**src/rtl/mem_bus_master.sv**
```systemverilog
// Bus initiator for the 16x8 data memory: turns single/multi-beat requests into
// one memory access per cycle and returns read data with a one-cycle lag.
module mem_bus_master #(
  parameter int ADDR_W = 4,
  parameter int DATA_W = 8
) (
  input  logic              clk,
  input  logic              reset,
  input  logic              req_valid,
  output logic              req_ready,
  input  logic              req_rw,
  input  logic [ADDR_W-1:0] req_addr,
  input  logic [3:0]        req_len,
  input  logic [DATA_W-1:0] wr_data,
  input  logic              wr_valid,
  output logic              wr_ready,
  output logic [DATA_W-1:0] rd_data,
  output logic              rd_valid,
  output logic              done,
  output logic [ADDR_W-1:0] address_bus,
  output logic              mem_enable,
  output logic              read_write,
  output logic [DATA_W-1:0] data_bus_in,
  input  logic [DATA_W-1:0] data_bus_out
);

  typedef enum logic [1:0] {IDLE, WRITE, READ, DONE} state_t;

  state_t            state, state_next, out_state;
  logic [ADDR_W-1:0] cur_addr, cur_addr_next;
  logic [3:0]        beats_left, beats_left_next;
  logic              rd_pend, rd_pend_next;

  always_ff @(posedge clk) begin
    if (reset) begin
      state      <= IDLE;
      cur_addr   <= '0;
      beats_left <= '0;
      rd_pend    <= 1'b0;
    end else begin
      state      <= state_next;
      cur_addr   <= cur_addr_next;
      beats_left <= beats_left_next;
      rd_pend    <= rd_pend_next;
    end
  end

  // Outputs decode from IDLE while reset is high so a mid-transfer reset stops
  // the memory strobe in the very cycle it is asserted.
  always_comb begin
    out_state       = reset ? IDLE : state;
    state_next      = state;
    cur_addr_next   = cur_addr;
    beats_left_next = beats_left;
    rd_pend_next    = 1'b0;
    req_ready       = 1'b0;
    wr_ready        = 1'b0;
    done            = 1'b0;
    mem_enable      = 1'b0;
    read_write      = 1'b1;
    address_bus     = '0;
    data_bus_in     = '0;

    case (out_state)
      IDLE: begin
        req_ready = 1'b1;
        if (req_valid) begin
          cur_addr_next   = req_addr;
          beats_left_next = req_len;
          state_next      = req_rw ? READ : WRITE;
        end
      end
      WRITE: begin
        wr_ready    = 1'b1;
        read_write  = 1'b0;
        address_bus = cur_addr;
        data_bus_in = wr_data;
        mem_enable  = wr_valid;
        if (wr_valid) begin
          cur_addr_next = cur_addr + ADDR_W'(1);
          if (beats_left == 4'd0) state_next = DONE;
          else beats_left_next = beats_left - 4'd1;
        end
      end
      READ: begin
        mem_enable    = 1'b1;
        address_bus   = cur_addr;
        rd_pend_next  = 1'b1;
        cur_addr_next = cur_addr + ADDR_W'(1);
        if (beats_left == 4'd0) state_next = DONE;
        else beats_left_next = beats_left - 4'd1;
      end
      DONE: begin
        done       = 1'b1;
        state_next = IDLE;
      end
      default: state_next = IDLE;
    endcase
  end

  assign rd_valid = rd_pend & ~reset;
  assign rd_data  = rd_valid ? data_bus_out : '0;

endmodule

```
**config.mk**
```make
export PLATFORM = ihp-sg13g2
export DESIGN_NAME = mem_bus_master
export DESIGN_NICKNAME = d
export VERILOG_FILES = /design/src/rtl/mem_bus_master.sv
export SDC_FILE = /design/constraint.sdc
export NUM_CORES = 1
export LEC_CHECK = 0
export BUFFER_PORTS_ARGS = -buffer_cell sg13g2_buf_1
export CAP_MARGIN = 5
export CORE_AREA = 24 24 97 100
export CTS_CLUSTER_DIAMETER = 80
export DETAILED_ROUTE_END_ITERATION = 12
export DIE_AREA = 0 0 121 124
export GPL_TIMING_DRIVEN = 0
export SETUP_SLACK_MARGIN = 0.4
export SLEW_MARGIN = 10
export SYNTH_ARGS = -nofsm -noshare
export SYNTH_HDL_FRONTEND = slang
export SYNTH_SLANG_ARGS = --single-unit
```
**constraint.sdc**
```tcl
create_clock -name clk -period 1.5 [get_ports clk]
set_clock_uncertainty 0.1 [all_clocks]
set_input_delay 0.375 -clock clk [delete_from_list [all_inputs] [get_ports clk]]
set_output_delay 0.375 -clock clk [all_outputs]
set_load 0.02 [all_outputs]
```
Word level (Yosys, flattened, before mapping)
Cells that the tools add are included.
Widths: inputs -> output; s select.
- add/sub/neg operators: 2
- eq/ne operators: 5
- multiplexer cells: 22
- bitwise logic cells: 2
- reduce and logical (&&, ||, !) cells: 6
- operators by type and width (cell ; count):
    $mux 4 ; 6
    $pmux 4 s3 ; 2
    $mux 8 ; 2
    $mux 2 ; 5
    $pmux 2 s4 ; 1
    $mux 1 ; 5
    $add 4x1->4 const B ; 1
    $eq 2x2->1 const B ; 2
    $logic_not 4->1 ; 1
    $ne 2x2->1 const B ; 2
    $sub 4x1->4 const B ; 1
    $reduce_and 3->1 ; 1
    $reduce_bool 3->1 ; 1
    $eq 2x1->1 const B ; 1
    $logic_not 2->1 ; 1
    $pmux 1 s2 ; 1
    $reduce_and 2->1 ; 1
    $reduce_or 2->1 ; 1
    $and 1x1->1 ; 1
    $not 1->1 ; 1
- register bits after elaboration: 11
- output and inout bits: 26

Logic depth before layout (Yosys ltp)
Gate-level depths: netlist (run 1).
- depth in word-level cells: 4
- mapped depth: 6
- mapped depth without buffers: 4

Worst setup path before layout (run 1)
Ideal clock, no wire load.
- path type: in2out
- from: input reset
- to: output rd_data[0]
- arrival time: 1.096 ns
- data required time: 1.025 ns
- setup slack: -0.071 ns
- cell stages on the path: 4
- buffers on the path: 2
- cell sequence: buf_2 -> buf_1 -> nor2b_1 -> and2_1
- longest elaborated chain between the ends: 3
- ends and longest elaborated chain (what ; line ; text):
    from (decl) ; 8 ; input logic reset,
    $not 1->1 ; 101 ; assign rd_valid = rd_pend & ~reset;
    $and 1x1->1 ; 101 ;
    via rd_valid ; 18 ; output logic rd_valid,
    $mux 8 ; 102 ; assign rd_data = rd_valid ? data_bus_out : '0;
    to (decl) ; 17 ; output logic [DATA_W-1:0] rd_data,
The timed path passes the listed nets, and every way through them passes these cells.

Worst setup path after layout (run 1)
- from: register state[1]
- to: register beats_left[1]
- longest elaborated chain between the ends: 4
- elaborated cells on any way between the ends: 9
- ends and longest elaborated chain (what ; line ; text):
    from (decl) ; 29 ; state_t state, state_next, out_state;
    from (signal assigned) ; 41 ; state <= state_next;
    $mux 2 * ; 51 ; out_state = reset ? IDLE : state;
    $eq 2x1->1 (tied with other cells) ; 64 ; case (out_state)
    $ne 2x2->1 (no source line) or $reduce_bool 3->1 (tied branches) ; n/a ;
    $reduce_and 3->1 (no source line) ; n/a ;
    to (signal assigned) ; 43 ; beats_left <= beats_left_next;
    to (decl) ; 31 ; logic [3:0] beats_left, beats_left_next;
Every way passes the cells marked *; elsewhere a longest branch is shown, timed or not.
A chain may end at the register's enable or synchronous reset.

==> results of run 1 <==
-- worst paths after layout --
path                             startpoint       endpoint  slack [ns]  cells after the start
worst max register to register     state[1]  beats_left[1]       -0.16                     14
worst min register to register  cur_addr[0]    cur_addr[0]        0.27                      2
worst max-delay path               state[1]  beats_left[1]       -0.16                     14
worst min-delay path             req_len[0]  beats_left[0]        0.27                      3
-- registers in the layout (all words and copies together) (netlist names) --
| signal | cells |
|---|---|
| state | 2 |
| cur_addr | 4 |
| rd_pend | 1 |
| beats_left | 4 |
-- critical path: stages, from the launching register on --
cell and delay (ns):
dfrbpq_2 0.19, buf_8 0.08, buf_16 0.07, xnor2_1 0.12, buf_1 0.09, buf_1 0.07
buf_1 0.06, buf_1 0.06, buf_1 0.06, buf_1 0.06, buf_1 0.06, buf_1 0.07
or4_1 0.19, a221oi_1 0.17, a21o_1 0.11
-- routing by layer --
metal   wire length (microns)  GRT usage [%]  vias up
Metal4                    527          0.153        2
Metal5                      5              0        -
Metal3                   3270           9.67       98
Metal2                   3360           16.0      688
Metal1                      -              -      732
-- report_power, final --
part | switching [mW] | total (mW) | internal (mW)
logic | 0.213 | 0.545 | 0.332
registers | 0.0217 | 0.459 | 0.438
clock network | 0.0746 | 0.150 | 0.0758
total | 0.310 | 1.15 | 0.845
-- layout by cell type, fill, tap and decap left out --
cell type / instances
dfrbpq_1: 9
nor3_1: 3
and3_1: 1
buf_1: 68
inv_1: 6
and2_1: 1
buf_16: 11
nor2_2: 2
nor2b_2: 2
nand2_2: 1
xor2_1: 1
a22oi_1: 2
and2_2: 20
or4_1: 4
nand2b_1: 1
a21oi_1: 2
or2_2: 1
nand2_1: 6
nand3_1: 12
nor4_2: 1
a221oi_1: 8
buf_2: 13
nand4_1: 3
buf_8: 34
tiehi: 11
or2_1: 1
nor2_1: 5
nand3b_1: 1
dfrbpq_2: 2
nor2b_1: 7
buf_4: 5
inv_2: 1
inv_8: 1
a21o_1: 6
xnor2_1: 1
o21ai_1: 12
-- logic make-up (layout without fill, tap and decap cells) --
family	after synthesis	in the layout	share of synthesized area (%)
AO/OA/AOI/OAI	30	30	19.2
flip-flops	11	11	30.3
AND/OR/NAND/NOR	72	72	37.5
other	1	11	0.409
XOR/XNOR	2	2	1.63
buffers and inverters	20	139	10.9
-- what timing repair did --
action	4_1_cts	5_1_grt
endpoints found under the setup margin	36	36
pin swaps	20	22
cloned	0	0
resized for setup	86	21
setup buffers	40	12
-- final cells by class --
| cell class | instances | area, sq um | share of cell area (%) |
|---|---|---|---|
| Timing Repair Buffer | 115 | 1670 | 44.5 |
| Multi-Input combinational cell | 104 | 1100 | 29.2 |
| Sequential cell | 11 | 543 | 14.4 |
| Buffer | 13 | 267 | 7.08 |
| Tie cell | 11 | 79.8 | 2.12 |
| Inverter | 7 | 52.6 | 1.40 |
| Clock buffer | 3 | 43.5 | 1.16 |
| Clock inverter | 1 | 5.44 | 0.145 |
-- through the flow --
stage          setup TNS [ns]  area, sq um  setup slack, ns  cells
2_1_floorplan               0         2020            0.191    146
3_3_place_gp                0         2400           0.0552    199
3_5_place_dp            -2.23         2470           -0.142    209
4_1_cts                -0.359         3460          -0.0506    253
5_1_grt                 -2.39         3770           -0.246    265
6_report                -1.00         3770           -0.159    265
==> summary.md, run 1 <==
| Metric | Value |
|---|---|
| Iteration-0 DRC Markers | `118` |
| # IOs | `55` |
| Distinct cells, synth | `28` |
| Sequential share of the synthesized area | `between 30% and 40%` |
| Vias/cell | `about 5.7` |
| # DRC | `0` |
| Top cells by area, synth | `dfrbpq_1 (30%), and2_1 (11%), a221oi_1 (6.5%)` |
| Fmax | `roughly 0.6 GHz` |
| Worst Setup End Kind | `flip-flop` |
| Final wirelength | `slightly above 7000 microns` |
| Commonest cells post-synth | `and2_1 (21), nand3_1 (12), o21ai_1 (12)` |
| Ys flop type | `dfrbpq_1` |
| Final worst slack | `-0.159 ns` |
| Design Power | `1.15 mW` |
| Antenna violations before repair | `0` |
| Cells after Synth | `roughly 140` |
| PD cells | `about 300 nW/um^2` |
| Root Driver | `buf_4` |
| Port buffer count | `53` |
| Max-slew violations | `0` |
| # fillers | `about 220` |
| Relative max-transition margin | `between 80% and 90%` |
| CTS tree | `built` |
| WHS | `roughly 0.27 ns` |
| Cell Rows | `19` |
| Reg clk slew, reported paths | `0.05 ns` |
| Worst-skew pair later-pin latency | `between 0.15 and 0.2 ns` |
| Initial core utilization | `about a third` |
| Total core area | `5240 sq um` |
| Avg Inst Size Synth | `between 10 and 15 sq um` |
| GP Congestion | `between 0.6 and 0.7` |
| Crit path time final | `between 1.5 and 2 ns` |
| Startpoint Class | `flip-flop` |
| Arrival time worst endpoint | `1.62 ns` |
| Seq cells post-synth | `11` |
| Tightest Pin Transition | `approximately 0.28 ns` |
| CTS H-tree depth | `1` |
| Drt pass-1 iters | `4` |
| Mapped Area | `1780 sq um` |
| Largest area contributor in the netlist | `dfrbpq_1` |
| Violated checks | `negative setup slack` |
| First-pass GRT wire length | `slightly above 10000 microns` |
| Critical path fanouts, max | `3` |
| Required time worst endpoint | `1.46 ns` |
| Total Routing Usage GR | `between 6 and 7%` |
| Final hold vios | `0` |
| Share of layout cells above drive strength 1 | `between 30% and 40%` |
| Deepest clock path buffer count | `2` |
| Leak pwr | `147 nW` |
| Largest net degree at the start of global routing | `9` |
| Max cap viols | `0` |
| WL/cell | `roughly 27 microns` |
| DIE AREA | `15000 sq um` |
| Final setup violation count | `20` |
| Top-area cell type share of the netlist area | `between 30% and 40%` |
| Antenna Nets Post-Route | `0` |
| Num CTS Buffers | `3` |
| Chip Width | `121 microns` |
| Hold Buf Count CTS | `0` |
| GRT overflow | `0` |
| Die Height | `124 microns` |
| Nets@finish | `just under 300` |
| Status | `complete, but fails checks` |
| Worst min path class | `in2reg` |
| Routed vias | `roughly 1500` |
| P&R area growth vs syn | `112%` |
| Tapcells | `0` |
| HPWL after DPL | `roughly 4400 microns` |
| Final period util | `111%` |
| Clock sinks | `11` |
| Yosys warnings | `1` |
| Top-count cell post-synth | `and2_1` |
| Max-fanout violation count | `0` |
| RSZ-0062 raised after global routing | `true` |
| Setup CP Type | `reg2reg` |
| Vias in the first global route | `~1400` |
| Final core utilization | `a little under three quarters` |
| N_diodes | `0` |
| VDD IR-drop max | `slightly below 3 mV` |
No activity file was read; power rests on OpenSTA's default activity.
==> run 2: changes to the inputs <==
--- a/config.mk
+++ b/config.mk
@@ -7,11 +7,12 @@
 export LEC_CHECK = 0
 export BUFFER_PORTS_ARGS = -buffer_cell sg13g2_buf_1
 export CAP_MARGIN = 5
-export CORE_AREA = 24 24 97 100
+export CORE_AREA = 24 24 87 90
 export CTS_CLUSTER_DIAMETER = 80
 export DETAILED_ROUTE_END_ITERATION = 12
-export DIE_AREA = 0 0 121 124
+export DIE_AREA = 0 0 111 114
 export GPL_TIMING_DRIVEN = 0
+export PLACE_DENSITY = 0.77
 export SETUP_SLACK_MARGIN = 0.4
 export SLEW_MARGIN = 10
 export SYNTH_ARGS = -nofsm -noshare
==> run 2 against run 1 <==
Net effect:
- the run still ends with negative setup slack unresolved
- cell count decreased by 6.8%
- utilization is 22 points higher
- combinational power decreased by 11%
- clock-buffer cell count stayed put
- wire length rose by 21%
- via count up 7.0%
- fmax grew 3.5%
- die area decreased by 16%
- worst setup slack better by 0.056 ns
- non-clock buffer count down 18
- critical endpoint is now address_bus[1]
==> summary.md, run 2 (same netlist as run 1, synthesis figures left out) <==
| Metric | Value |
|---|---|
| # IOs | `55 (unchanged)` |
| GRT overflow | `0 (unchanged)` |
| DIE AREA | `12700 sq um (was 15000 sq um)` |
| Placed Instance Area | `2470 sq um (unchanged)` |
| Most frequent cells in the layout | `buf_1 (53), buf_8 (32), and2_2 (21), buf_2 (15) (was buf_1 (68), buf_8 (34), and2_2 (20), buf_2 (13))` |
| CTS H-tree depth | `1 (unchanged)` |
| Design Power | `1.06 mW (was 1.15 mW)` |
| Total core area | `3800 sq um (was 5240 sq um)` |
| Share of layout cells above drive strength 1 | `38.1% (was 35.5%)` |
| Die Height | `114 microns (was 124 microns)` |
| Crit path time final | `1.60 ns (was 1.66 ns)` |
| Reg clk slew, reported paths | `0.08 ns (was 0.05 ns)` |
| Flop pwr share | `43.1% (was 39.8%)` |
| P&R area growth vs syn | `101% (was 112%)` |
| Drt pass-1 iters | `4 (unchanged)` |
| Cell Rows | `16 (was 19)` |
| Relative max-transition margin | `91.6% (was 89.0%)` |
| Num CTS Buffers | `3 (unchanged)` |
| Nets@finish | `277 (was 295)` |
| Final setup violation count | `14 (was 20)` |
| PD cells | `297 nW/um^2 (was 307 nW/um^2)` |
| Initial core utilization | `46.7% (was 33.9%)` |
| Tapcells | `0 (unchanged)` |
| Vias in the first global route | `1394 (was 1389)` |
| Final period util | `107% (was 111%)` |
| Total Routing Usage GR | `7.35% (was 6.30%)` |
| Commonest non-fill, non-tap cell in the layout | `buf_1 (unchanged)` |
| Clock sinks | `11 (unchanged)` |
| Final wirelength | `8650 microns (was 7160 microns)` |
| First-pass GRT wire length | `10100 microns (was 10300 microns)` |
| Sw frac | `29.9% (was 26.8%)` |
| Required time worst endpoint | `1.02 ns (was 1.46 ns)` |
| Final worst slack | `-0.104 ns (was -0.159 ns)` |
| Worst-skew pair later-pin latency | `0.18 ns (about the same)` |
| Max-slew violations | `0 (unchanged)` |
| N_diodes | `0 (unchanged)` |
| Critical path fanouts, max | `4 (was 3)` |
| CTS tree | `built (unchanged)` |
| Final core utilization | `93.9% (was 71.9%)` |
| RSZ-0062 raised after global routing | `true (unchanged)` |
| Leak pwr | `75.6 nW (was 147 nW)` |
| Port buffer count | `53 (unchanged)` |
| HPWL after DPL | `4400 microns (was 4440 microns)` |
| Fin area | `3570 sq um (was 3770 sq um)` |
| Antenna Nets Post-Route | `0 (unchanged)` |
| Antenna violations before repair | `0 (unchanged)` |
| Vias/cell | `6.59 (was 5.74)` |
| Iteration-0 DRC Markers | `231 (was 118)` |
| Startpoint Class | `flip-flop (unchanged)` |
| VDD IR-drop max | `4.17 mV (was 2.88 mV)` |
| Deepest clock path buffer count | `2 (unchanged)` |
| GP Congestion | `0.647 (was 0.607)` |
| Internal | `0.744 mW (was 0.845 mW)` |
| WL/cell | `35.0 microns (was 27.0 microns)` |
| Clock Power Share | `11.1% (was 13.0%)` |
| Max cap viols | `0 (unchanged)` |
| Fmax | `0.623 GHz (was 0.603 GHz)` |
| Logic pwr share | `45.8% (was 47.2%)` |
| Final hold vios | `0 (unchanged)` |
| Max-fanout violation count | `0 (unchanged)` |
| # DRC | `0 (unchanged)` |
| Worst Setup End Kind | `primary output (was flip-flop)` |
| Status | `complete, but fails checks (unchanged)` |
| Arrival time worst endpoint | `1.13 ns (was 1.62 ns)` |
| Top flop regs | `beats_left x4, cur_addr x4, state x2 (unchanged)` |
| Worst min path class | `reg2reg (was in2reg)` |
| Root Driver | `buf_2 (was buf_4)` |
| Setup CP Type | `reg2out (was reg2reg)` |
| Violated checks | `negative setup slack (unchanged)` |
| Routed vias | `1627 (was 1520)` |
| Switching pwr | `0.318 mW (was 0.310 mW)` |
| Chip Width | `111 microns (was 121 microns)` |
| # fillers | `69 (was 216)` |
| Largest net degree at the start of global routing | `9 (unchanged)` |
| Tightest Pin Transition | `0.211 ns (was 0.275 ns)` |
-- run 2: changes by cell type in the layout (fill, tap and decap cells not counted), sizes merged --
cell,delta
buf,-18
-- run 2: cell type report --
type                    instances  area, sq um  share of cell area, %
clock inverters                 1         5.44                  0.152
repair buffers                 97         1460                   41.0
clock buffers                   3         27.2                  0.762
plain buffers                  13          281                   7.88
tie cells                      11         79.8                   2.24
flip-flops and latches         11          543                   15.2
multi-input cells             104         1110                   31.2
inverters                       7         56.2                   1.58
-- run 2: layer usage --
| layer | vias to the layer above | global-route usage (%) | wire, microns |
|---|---|---|---|
| Metal1 | 696 | - | - |
| Metal4 | 0 | 0.0771 | 1020 |
| Metal2 | 780 | 18.7 | 3790 |
| Metal3 | 151 | 11.6 | 3840 |
| Metal5 | - | 0 | 0 |
-- run 2: what timing repair did --
item / CTS / global route
pin swaps: 18 / 14
setup buffers: 23 / 11
hold buffers: 0 / 0
resized for setup: 81 / 26
endpoints found under the setup margin: 36 / 36
-- run 2: critical path, cell delays in order, from the launching register on --
cell,delay [ns]
dfrbpq_2,0.21
buf_8,0.08
buf_16,0.07
xnor2_1,0.14
buf_2,0.12
nor2_2,0.11
and2_2,0.15
buf_8,0.08
-- run 2: path summary, 6_finish.rpt --
kind                               startpoint        endpoint  slack, ns  cells after the start
worst max-delay path                 state[1]  address_bus[1]      -0.10                      7
worst min-delay path            beats_left[3]   beats_left[3]       0.28                      2
worst max register to register       state[1]   beats_left[1]      -0.10                     12
worst min register to register  beats_left[3]   beats_left[3]       0.28                      2
-- run 2: metrics by stage --
stage	setup slack (ns)	TNS, ns	hold WS, ns	instances
after floorplan	0.191	0	0.183	146
after global placement	0.0653	0	0.205	199
after detailed placement	-0.124	-1.81	0.202	209
after CTS	-0.0383	-0.122	0.234	236
after global routing	-0.191	-1.96	0.281	247
final	-0.104	-0.767	0.277	247
-- run 2: power by group through the flow --
stage | clock network, mW | logic, mW | registers (mW)
after floorplan | 0 | 0.190 | 0.456
after detailed placement | 0 | 0.262 | 0.462
after CTS | 0.115 | 0.375 | 0.454
final | 0.117 | 0.487 | 0.458
after global placement | 0 | 0.248 | 0.460
after global routing | 0.126 | 0.510 | 0.460
==> run 3: changes to the inputs <==
==> constraint.sdc (replaced) <==
create_clock -name clk -period 1.9 [get_ports clk]
set_clock_uncertainty 0.1 [all_clocks]
set_input_delay 0.475 -clock clk [delete_from_list [all_inputs] [get_ports clk]]
set_output_delay 0.475 -clock clk [all_outputs]
set_load 0.02 [all_outputs]
==> run 3 against run 2 <==
Net effect:
- the run now ends clean
- sequential share of layout area increased by 0.65 points
- design area decreased by 4.1%
- utilization fell by 3.9 points
- cell count grew 3.2%
- worst setup slack gained 0.24 ns
- die area did not move
- wire length is 14% lower
- clock power down 24%
- clock-buffer cell count unchanged
- global-route usage fell by 0.16 points
- worst hold slack got worse by 0.0024 ns
==> summary.md, run 3 (same netlist as run 1, synthesis figures left out) <==
| Metric | Value |
|---|---|
| Sw frac | `28.9% (was 29.9%)` |
| Critical path fanouts, max | `8 (was 4)` |
| # IOs | `55 (unchanged)` |
| Placed Instance Area | `2440 sq um (was 2470 sq um)` |
| N_diodes | `0 (unchanged)` |
| FF-to-FF setup slack | `0.15 ns (was -0.10 ns)` |
| Reg area | `543 sq um (unchanged)` |
| Setup tns final | `0 ns (was -0.767 ns)` |
| VDD IR-drop max | `2.71 mV (was 4.17 mV)` |
| Clock Power Share | `11.3% (was 11.1%)` |
| Deepest clock path buffer count | `2 (unchanged)` |
| Reg clk slew, reported paths | `0.08 ns (about the same)` |
| Num CTS Buffers | `3 (unchanged)` |
| Worst Setup End Kind | `primary output (unchanged)` |
| Startpoint Class | `flip-flop (unchanged)` |
| Most frequent cells in the layout | `buf_1 (70), buf_8 (32), and2_2 (18) (was buf_1 (53), buf_8 (32), and2_2 (21), buf_2 (15))` |
| Total core area | `3800 sq um (unchanged)` |
| Total Routing Usage GR | `7.19% (was 7.35%)` |
| # DRC | `0 (unchanged)` |
| Final wirelength | `7460 microns (was 8650 microns)` |
| Final setup violation count | `0 (was 14)` |
| Nets@finish | `285 (was 277)` |
| Logic pwr share | `43.2% (was 45.8%)` |
| Vias in the first global route | `1390 (was 1394)` |
| Flop pwr share | `45.5% (was 43.1%)` |
| HPWL after DPL | `4440 microns (was 4400 microns)` |
| Hold Buf Count CTS | `0 (unchanged)` |
| Required time worst endpoint | `1.32 ns (was 1.02 ns)` |
| GRT overflow | `0 (unchanged)` |
| Max-slew violations | `0 (unchanged)` |
| RSZ-0062 raised after global routing | `true (unchanged)` |
| Initial core utilization | `46.7% (unchanged)` |
| Crit path time final | `about 1.8 ns` |
| Drt pass-1 iters | `4 (unchanged)` |
| CTS tree | `built (unchanged)` |
| Top flop regs | `beats_left x4, cur_addr x4, state x2 (unchanged)` |
| Largest net degree at the start of global routing | `9 (unchanged)` |
| Final worst slack | `0.133 ns (was -0.104 ns)` |
| Max cap viols | `0 (unchanged)` |
| Max-fanout violation count | `0 (unchanged)` |
| # fillers | `111 (was 69)` |
| DIE AREA | `12700 sq um (unchanged)` |
| Antenna Nets Post-Route | `0 (unchanged)` |
| Routed vias | `1606 (was 1627)` |
| Iteration-0 DRC Markers | `214 (was 231)` |
| WL/cell | `29.3 microns (was 35.0 microns)` |
| Arrival time worst endpoint | `1.19 ns (was 1.13 ns)` |
| CTS H-tree depth | `1 (unchanged)` |
| Clock sinks | `11 (unchanged)` |
| GP Congestion | `0.630 (was 0.647)` |
| Fin area | `3420 sq um (was 3570 sq um)` |
| Tightest Pin Transition | `0.411 ns (was 0.211 ns)` |
| Leak pwr | `73.0 nW (was 75.6 nW)` |
| Final period util | `between 90% and 100%` |
| Root Driver | `buf_2 (unchanged)` |
| P&R area growth vs syn | `92.7% (was 101%)` |
| Port buffer count | `53 (unchanged)` |
| First-pass GRT wire length | `9930 microns (was 10100 microns)` |
| Relative max-transition margin | `83.6% (was 91.6%)` |
| Status | `finished, final reports clean (was complete, but fails checks)` |
| Worst-skew pair later-pin latency | `0.18 ns (about the same)` |
| Final hold vios | `0 (unchanged)` |
| Antenna violations before repair | `0 (unchanged)` |
| Worst slack at placement | `0.0881 ns (was -0.124 ns)` |
| PD cells | `231 nW/um^2 (was 297 nW/um^2)` |
| Internal | `0.562 mW (was 0.744 mW)` |
| Tapcells | `0 (unchanged)` |
| Fmax | `approximately 0.57 GHz` |
| Setup CP Type | `reg2out (unchanged)` |
| Share of layout cells above drive strength 1 | `31.4% (was 38.1%)` |
| Die Height | `114 microns (unchanged)` |
| Chip Width | `111 microns (unchanged)` |
| Cell Rows | `16 (unchanged)` |
| Vias/cell | `6.30 (was 6.59)` |
| Switching pwr | `0.228 mW (was 0.318 mW)` |
| Commonest non-fill, non-tap cell in the layout | `buf_1 (unchanged)` |
| Multi-input combinational cell area | `1090 sq um (was 1110 sq um)` |
| Worst min path class | `reg2reg (unchanged)` |
-- run 3: cell types whose count changed in the layout (fill, tap and decap cells not counted), sizes merged --
cell  before  now
buf      113  121
-- run 3: worst paths after layout --
| kind | from | depth (start not counted) | to |
|---|---|---|---|
| worst min register to register | cur_addr[0] | 2 | cur_addr[0] |
| worst min-delay path | cur_addr[0] | 2 | cur_addr[0] |
| worst max-delay path | state[1] | 10 | data_bus_in[1] |
| worst max register to register | state[1] | 14 | beats_left[1] |
-- run 3: power by group through the flow --
stage	sequential, mW	clock (mW)	combinational [mW]
4_1_cts	0.357	0.0909	0.293
2_1_floorplan	0.359	0	0.145
6_report	0.360	0.0893	0.341
3_5_place_dp	0.363	0	0.202
5_1_grt	0.361	0.0991	0.364
3_3_place_gp	0.363	0	0.191
-- run 3: layout make-up --
type	count	area share, %
clock inverter	1	0.159
clock buffer	3	0.795
sequential	11	15.8
multi-input combinational	104	31.7
inverter	7	1.48
buffer	13	7.26
tie	11	2.33
timing repair buffer	105	40.4
-- run 3: worst max-delay path, cell delays in order, from the launching register on --
cell,delay (ns)
dfrbpq_2,0.21
buf_8,0.08
buf_16,0.07
buf_1,0.08
buf_2,0.09
inv_4,0.04
and2_1,0.10
buf_8,0.09
buf_16,0.07
and2_2,0.11
buf_8,0.08
-- run 3: what timing repair did --
action / in CTS / in global routing
setup buffers: 29 / 13
gates resized for setup: 76 / 18
pin swaps: 9 / 6
setup endpoints to repair: 26 / 31
-- run 3: layer usage --
metal / vias to the layer above / GRT usage (%) / routed length, microns
Metal3: 139 / 11.3 / 3340
Metal1: 711 / - / -
Metal4: 8 / 0.0771 / 939
Metal2: 748 / 18.4 / 3130
Metal5: - / 0 / 47
-- run 3: stage by stage --
stage | util, % | power (mW) | cells | hold slack [ns]
6_report | 90.0 | 0.791 | 255 | 0.275
5_1_grt | 90.0 | 0.824 | 255 | 0.306
4_1_cts | 85.0 | 0.741 | 242 | 0.237
3_5_place_dp | 64.2 | 0.565 | 209 | 0.218
3_3_place_gp | 62.3 | 0.554 | 199 | 0.207
2_1_floorplan | - | 0.504 | 146 | 0.183
